===== src/rtl/alarm_pkg.sv =====
// alarm_pkg: state encoding and timer limits shared by the alarm sequencer files
package alarm_pkg;
    localparam int COUNTS_MAX_DEFAULT = 1024;
    typedef enum logic [2:0] {
        IDLE       = 3'd0,
        EXIT_DELAY = 3'd1,
        ARMED      = 3'd2,
        ALARM      = 3'd3,
        COOLDOWN   = 3'd4
    } state_t;
endpackage


===== src/rtl/motion_confirm.sv =====
// motion_confirm: saturating motion-hit counter, cleared by a motion-free frame or when disabled
module motion_confirm #(
    parameter int CONFIRM_HITS = 3,
    localparam int HW = $clog2(CONFIRM_HITS + 1)
) (
    input  logic          clk,
    input  logic          rst_n,
    input  logic          en,
    input  logic          motion,
    input  logic          frame_end,
    output logic [HW-1:0] hits
);
    always_ff @(posedge clk or negedge rst_n)
        if (!rst_n) hits <= '0;
        else if (!en) hits <= '0;
        else if (motion) hits <= hits == HW'(CONFIRM_HITS) ? hits : hits + 1'b1;
        else if (frame_end) hits <= '0;
endmodule


===== src/rtl/alarm_sequencer.sv =====
// alarm_sequencer: arm / alarm / cooldown controller driving one shared, non-abortable 10 ms timer
module alarm_sequencer
    import alarm_pkg::*;
#(
    parameter int COUNTS_MAX     = COUNTS_MAX_DEFAULT,
    parameter int ARM_TICKS      = 500,
    parameter int ALARM_TICKS    = 1000,
    parameter int COOLDOWN_TICKS = 200,
    parameter int CONFIRM_HITS   = 3,
    localparam int CL = $clog2(COUNTS_MAX)
) (
    input  logic        clk,
    input  logic        rst_n,
    input  logic        arm,
    input  logic        disarm,
    input  logic        motion,
    input  logic        frame_end,
    output logic        timer_start,
    output logic [CL:0] timer_counts,
    input  logic        timer_done,
    output logic        snap_req,
    input  logic        snap_ack,
    output logic        alarm,
    output logic        armed,
    output logic [2:0]  state_o
);
    localparam int HW = $clog2(CONFIRM_HITS + 1);
    localparam logic [CL:0] ARM_C = (CL+1)'(ARM_TICKS);
    localparam logic [CL:0] ALARM_C = (CL+1)'(ALARM_TICKS);
    localparam logic [CL:0] COOL_C = (CL+1)'(COOLDOWN_TICKS);

    state_t state, state_d;
    logic busy, stale, pend, go, tdone, start_d, snap_d, confirmed;
    logic [CL:0] counts_d;
    logic [HW-1:0] hits;

    motion_confirm #(.CONFIRM_HITS(CONFIRM_HITS)) u_confirm (
        .clk(clk),
        .rst_n(rst_n),
        .en(state == ARMED),
        .motion(motion),
        .frame_end(frame_end),
        .hits(hits)
    );

    assign confirmed = hits == HW'(CONFIRM_HITS);
    // a done belonging to a run abandoned by disarm (stale) must not advance the FSM
    assign tdone = timer_done & busy & ~stale;
    assign go = (arm | pend) & ~busy;
    assign state_o = state;

    always_ff @(posedge clk or negedge rst_n)
        if (!rst_n) begin
            state        <= IDLE;
            timer_start  <= 1'b0;
            timer_counts <= '0;
            snap_req     <= 1'b0;
            alarm        <= 1'b0;
            armed        <= 1'b0;
            busy         <= 1'b0;
            stale        <= 1'b0;
            pend         <= 1'b0;
        end else begin
            state        <= state_d;
            timer_start  <= start_d;
            timer_counts <= counts_d;
            snap_req     <= snap_d;
            alarm        <= state_d == ALARM;
            armed        <= state_d == ARMED;
            busy         <= start_d | (busy & ~timer_done);
            stale        <= ~timer_done & (stale | (disarm & busy));
            pend         <= ~disarm & (state == IDLE) & ((arm & busy) | (pend & ~go));
        end

    always_comb begin
        state_d = state;
        if (disarm) state_d = IDLE;
        else
            case (state)
                IDLE:                 state_d = go ? EXIT_DELAY : IDLE;
                EXIT_DELAY, COOLDOWN: state_d = tdone ? ARMED : state;
                ARMED:                state_d = confirmed ? ALARM : ARMED;
                ALARM:                state_d = tdone ? COOLDOWN : ALARM;
                default:              state_d = IDLE;
            endcase
    end

    always_comb begin
        start_d = state_d != state && (state_d == EXIT_DELAY || state_d == ALARM || state_d == COOLDOWN);
        counts_d = !start_d ? timer_counts : state_d == EXIT_DELAY ? ARM_C : state_d == ALARM ? ALARM_C : COOL_C;
        snap_d = !disarm && ((start_d && state_d == ALARM) || (snap_req && !snap_ack));
    end
endmodule


===== config.mk =====
export PLATFORM = asap7
export DESIGN_NAME = alarm_sequencer
export DESIGN_NICKNAME = d
export VERILOG_FILES = /design/src/rtl/alarm_pkg.sv /design/src/rtl/motion_confirm.sv /design/src/rtl/alarm_sequencer.sv
export SDC_FILE = /design/constraint.sdc
export NUM_CORES = 1
export LEC_CHECK = 0
export BUFFER_PORTS_ARGS = -buffer_cell BUFx4_ASAP7_75t_R
export CAP_MARGIN = 5
export CORE_UTILIZATION = 58
export CORNER = TC
export CTS_CLUSTER_SIZE = 40
export DETAILED_ROUTE_END_ITERATION = 10
export GPL_TIMING_DRIVEN = 0
export PLACE_DENSITY = 0.92
export SYNTH_ARGS = -nofsm -noshare
export SYNTH_HDL_FRONTEND = slang
export SYNTH_SLANG_ARGS = --single-unit

===== constraint.sdc =====
# times in ps, capacitances in fF
create_clock -name clk -period 455 [get_ports clk]
set_input_delay 68.25 -clock clk [delete_from_list [all_inputs] [get_ports clk]]
set_output_delay 68.25 -clock clk [all_outputs]
set_load 2 [all_outputs]

==> flow_summary.toml, run 1 <==
[grt]
grt_max_degree = 18
grt_pass1_vias = 1131
grt_use_total = 0.0717
gr-total-overflow = 0
grt_pass1_wl_um = 468

[critical_path]
crit_path_start_kind = "register"
critPathMaxStageDelay_ps = 64
critPathArrivalTime_ps = 305
crit_path_frequent_cell = "BUFx6f"
path_class = "register to register"
required_ps = 482
worstRegToRegCells = 7
endpoint_kind = "register"
crit_chain = "BUFx6f, AND3x1, OA211x2, OA31x2, BUFx6f, AOI21x1, AO221x2"
cp_max_fo = 10
slowest_stage = "DFFASRHQNx1"

[finish]
final_common_cell = "BUFx4"
final_cell_mix = "BUFx4, INVx1, DFFASRHQNx1, TIEHIx1, BUFx2"
area_growth_pct = 28.1
instances_no_fill = 188
nets = 161
n_fill_cell = 116
diodes = 0
drive_gt1_frac = 0.421
ff_latch_area_um2 = 6.44
multiInputGateArea_um2 = 6.49

[floorplanning]
die_h_um = 7.12
die_x_um = 7.12
fp.coreArea_um2 = 24.7
die_area_um2 = 50.7
initial_core_util = 0.616
row_count = 18
ios = 26

[power]
ir_worst_vdd_mv = 3.87
p_clk_frac = 0.160
power_switching_share = 0.368
comb_power_share = 0.498
p_leak_uw = 0.0165
p_sw_uw = 51.1
intPower_uw = 87.6
power-per-cell-area_nw_per_um2 = 7120
p_seq_frac = 0.342

[logic_synthesis]
syn_avg_cell_area_um2 = 0.139
yosysUniqueCellTypes = 33
ys_warn_count = 1
syn_inst = 109
syn-cell-area_um2 = 15.2
ys_ff_latch = 17
yosysSeqAreaShare = 0.424

[drt]
wl_um = 268
vias_per_cell = 6.02
wl_per_cell_um = 1.43
postRouteAntennaNets = 0
vias = 1131
dr.pass1.iters = 3
drc = 0
drt_iter0_drc = 23

[clocking]
cts_setup_buffers = 0
cts_root_buf = "BUFx2"
cts_tree = "built"
post_cts_resized = 0
clock-sinks = 17
hold_buffers = 0
cts_buffers = 3
clock_latency_ps = 44
htreeDepth = 1
path_clk_slew_ps = 29
clock_path_buffers = 2

[timing]
slew_headroom = 0.835
slew_viol_final = 0
worstMarginPinSlew_ps = 52.6
tns_ps = 0
fmax_ghz = 3.61
timing.final.crit_share = 0.609
setup_viol_count_final = 0
rsz0062_at_grt = "false"
worst_slack_ps = 178
min_period_ps = 277
finClkSkew_ps = 3.34
hold_viol = 0

[place]
place_inst = 184
hpwl_um = 212
gp_congestion = 0.471
post-place-ws_ps = 183
portBuffers = 21

[job]
drv_cap = 0

[run_status]
status = "completed"

[hold_path]
hold_path_class = "primary input to asynchronous set/reset pin"
-- metrics by stage --
step | hold WS [ps] | total power [uW] | instance area, um^2 | utilization
after floorplan | 47.1 | 97.6 | 16.0 | -
after global placement | 68.9 | 116 | 19.2 | 0.777
after detailed placement | 69.9 | 118 | 19.2 | 0.777
after CTS | 22.8 | 139 | 19.5 | 0.789
after global routing | 21.8 | 144 | 19.5 | 0.789
final | 22.8 | 139 | 19.5 | 0.789
-- final timing paths --
check | to | slack (ps) | from
hold reg to reg | timer_counts[3] | 69 | timer_counts[3]
max in group asynchronous | timer_counts[9] | 414 | rst_n
setup reg to reg | timer_counts[9] | 178 | state_o[0]
setup / recovery | timer_counts[9] | 178 | state_o[0]
min in group clk | stale | 41 | timer_done
hold / removal | busy | 23 | rst_n
-- kinds of logic (layout without fill, tap and decap cells) --
group | count (synthesis) | in the layout | share of synthesized area
buffers and inverters | 33 | 58 | 0.143
flip-flops | 17 | 17 | 0.424
XOR/XNOR | 1 | 1 | 0.0115
AND/OR/NAND/NOR | 32 | 32 | 0.209
AO/OA/AOI/OAI | 24 | 24 | 0.206
other | 2 | 20 | 0.00576
-- power groups by stage --
stage                     logic (uW)  registers (uW)  clock network (uW)
after floorplan                 49.7            47.9                   0
after global placement          67.6            48.5                   0
after detailed placement        69.1            48.6                   0
after CTS                       69.4            47.4                22.3
after global routing            72.5            47.8                23.7
final                           69.1            47.4                22.2
-- layout make-up --
type	count	share of cell area
Tap cell	36	0.0539
Sequential cell	17	0.331
Clock buffer	4	0.0150
Buffer	11	0.0562
Multi-Input combinational cell	57	0.333
Timing Repair Buffer	21	0.110
Inverter	22	0.0554
Tie cell	20	0.0449
-- sequential cells by signal, summed over array words and instances (netlist names) --
| name | cells |
|---|---|
| pend | 1 |
| busy | 1 |
| timer_counts | 5 |
| stale | 1 |
| alarm | 1 |
| timer_start | 1 |
| armed | 1 |
| snap_req | 1 |
| u_confirm.hits | 2 |
| state_o | 3 |
-- synth_stat cells --
cell	number	area share
AO222x2	1	0.012
AO31x2	1	0.015
NAND2x1	6	0.035
AO21x1	4	0.023
OAI21x1	2	0.015
INVx1	18	0.052
INVx4	2	0.012
OA31x2	1	0.014
AND2x2	5	0.029
INVx2	2	0.0077
TIEHIx1	1	0.0029
AND3x1	6	0.035
OR3x1	1	0.0058
AO32x1	1	0.0077
OR4x2	1	0.0077
BUFx6f	4	0.038
OR5x2	2	0.017
AND4x1	2	0.013
NOR2x1	4	0.023
OA21x2	4	0.027
AOI221x1	1	0.013
OA211x2	3	0.023
AO22x2	1	0.0096
BUFx2	7	0.034
XNOR2x1	1	0.012
DFFASRHQNx1	17	0.42
OR2x2	2	0.012
AO221x1	1	0.0096
OR4x1	2	0.013
AOI21x1	2	0.015
TIELOx1	1	0.0029
AO221x2	2	0.021
AND5x2	1	0.019
-- metal layers --
layer	share of wire	wire (um)	track usage
M6	0	0	0
M7	0	0	0
M4	0.11	30	0.0200
M5	0.052	14	0.0401
M2	0.32	85	0.141
M3	0.51	138	0.148
-- critical path: cells and delay by family, from the launching register on --
kind                   cells  cell delay (ps)
AOI/OAI and AO/OA          4              127
DFF                        1               64
buffers and inverters      2               48
and+or+nand+nor            1               18
Note: power is estimated with default switching activity, not from simulation.
==> run 2, diff against run 1 <==
--- a/config.mk
+++ b/config.mk
@@ -7,12 +7,12 @@
 export LEC_CHECK = 0
 export BUFFER_PORTS_ARGS = -buffer_cell BUFx4_ASAP7_75t_R
 export CAP_MARGIN = 5
-export CORE_UTILIZATION = 58
+export CORE_UTILIZATION = 49
 export CORNER = TC
 export CTS_CLUSTER_SIZE = 40
 export DETAILED_ROUTE_END_ITERATION = 10
 export GPL_TIMING_DRIVEN = 0
-export PLACE_DENSITY = 0.92
+export PLACE_DENSITY = 0.84
 export SYNTH_ARGS = -nofsm -noshare
 export SYNTH_HDL_FRONTEND = slang
 export SYNTH_SLANG_ARGS = --single-unit
==> constraint.sdc (replaced) <==
# times in ps, capacitances in fF
create_clock -name clk -period 250 [get_ports clk]
set_input_delay 37.5 -clock clk [delete_from_list [all_inputs] [get_ports clk]]
set_output_delay 37.5 -clock clk [all_outputs]
set_load 2 [all_outputs]
==> run 2 against run 1 <==
Compared with the run above:
- clock power is 85% higher
- the flow now finishes with violations (setup timing)
- sequential power is 82% higher
- sequential share of layout area is 1.4 points lower
- hold slack worse by 16 ps
- critical endpoint is now armed
- final cell count is 6.9% higher
- total power is 86% higher
- wire length is 1.9% lower
- global-route usage is 1.1 points lower
- non-clock buffer count is 9 higher
- first-iteration DRC count is 35% higher
- register-to-register slack worse by 190 ps
==> flow_summary.toml, run 2 (synthesized netlist as in run 1, its figures left out) <==
[run_status]
status = "finished with violations"
violations = "setup timing"

[clocking]
clock_path_buffers = 2
cts_root_buf = "BUFx2"
cts_buffers = 3
path_clk_slew_ps = 30
clock-sinks = 17
htreeDepth = 1
cts_tree = "built"
clock_latency_ps = 44

[floorplanning]
initial_core_util = 0.511
row_count = 20
die_x_um = 7.57
die_area_um2 = 57.3
ios = 26
die_h_um = 7.57
fp.coreArea_um2 = 29.7

[timing]
rsz0062_at_grt = "true"
setup_viol_count_final = 8
min_period_ps = 257
slew_viol_final = 0
worst_slack_ps = -7.39
finClkSkew_ps = 3.37
worst_hold_slack_ps = 7.05
fmax_ghz = 3.89
hold_viol = 0
timing.final.crit_share = 1.03
slew_headroom = 0.835
worstMarginPinSlew_ps = 52.9

[finish]
diodes = 0
n_fill_cell = 172
largest_register_ffs = 5
area_growth_pct = 33.6
top_register = "timer_counts"
drive_gt1_frac = 0.453
nets = 170
final_cell_mix = "BUFx4, INVx1, DFFASRHQNx1, TIEHIx1, BUFx2"
finalInstanceArea_um2 = 20.3
final_common_cell = "BUFx4"

[power]
power.total_uw = 258
p_leak_uw = 0.0179
ir_worst_vdd_mv = 7.12
power-per-cell-area_nw_per_um2 = 12700

[grt]
gr-total-overflow = 0
grt_pass1_vias = 1106
grt_util_m4 = 0.0257
grt_pass1_wl_um = 462
grtUsagem2 = 0.134
top_usage_layer = "M2"
grt_max_degree = 18
m3_usage = 0.122
grt_use_total = 0.0606

[place]
portBuffers = 21
hpwl_um = 203
placedInstanceArea_um2 = 19.3
post-place-ws_ps = -14.7
gp_congestion = 0.470

[job]
drv_cap = 0

[critical_path]
cp_max_fo = 5
path_class = "register to register"
slowest_stage = "DFFASRHQNx1"
worstRegToRegCells = 6
critPathArrivalTime_ps = 285
endpoint_kind = "register"
crit_chain = "BUFx6f, XNOR2x1, OR4x1, OA21x2, OR5x2, INVx1"
required_ps = 278
crit_path_start_kind = "register"
critPathMaxStageDelay_ps = 73

[drt]
postRouteAntennaNets = 0
vias_per_cell = 5.68
wl_per_cell_um = 1.31
dr.pass1.iters = 2
vias = 1142
drt_iter0_drc = 31
drc = 0
wl_um = 263

[hold_path]
hold_path_class = "primary input to asynchronous set/reset pin"
==> run 2: metal layers <==
metal	share of wire	wire length, um
M6	0	0
M3	0.51	135
M5	0.034	9
M2	0.34	89
M4	0.11	28
M7	0	0
==> run 2: critical path: cells and delay by family (launching register included) <==
| family | cells | cell delay, ps |
|---|---|---|
| simple gates | 2 | 86 |
| buf+inv | 2 | 39 |
| flops | 1 | 73 |
| compound gates | 1 | 20 |
| xor+xnor | 1 | 21 |
==> run 2: area by class of cell <==
cell class / count / area, um^2 / share of cell area
tap: 40 / 1.17 / 0.0575
sequential: 17 / 6.44 / 0.318
timing repair buffer: 31 / 3.00 / 0.148
inverter: 22 / 1.08 / 0.0532
clock buffer: 4 / 0.292 / 0.0144
tie: 20 / 0.875 / 0.0431
multi-input combinational: 57 / 6.49 / 0.320
buffer: 10 / 0.948 / 0.0467
==> run 2: power breakdown <==
part / internal (uW) / switching (uW) / leakage, uW
Clock: 16.3 / 24.6 / 0.000273
Combinational: 69.9 / 60.5 / 0.0149
Sequential: 77.6 / 8.64 / 0.00273
==> run 2: final timing paths <==
check	to	slack [ps]	from
worst min-delay path	stale	7	rst_n
max in group asynchronous	armed	226	rst_n
worst max register to register	armed	-7	state_o[2]
worst min register to register	timer_counts[7]	69	timer_counts[7]
worst max-delay path	armed	-7	state_o[2]
min in group clk	stale	10	timer_done
==> run 2: repair_timing <==
action,4_1_cts,5_1_grt
setup buffers,8,0
gates resized for setup,0,1
endpoints found under the hold margin,17,0
pin swaps,11,7
hold buffers,1,0
setup endpoints to repair,7,9
gates cloned,1,0
==> run 2: metrics by stage <==
step	std cells	TNS [ps]	util
floorplan	127	-7.89	-
CTS	201	-30.4	0.682
finish	201	-30.5	0.682
detailed placement	188	-61.3	0.649
global route	201	-70.9	0.682
global placement	188	-48.2	0.649
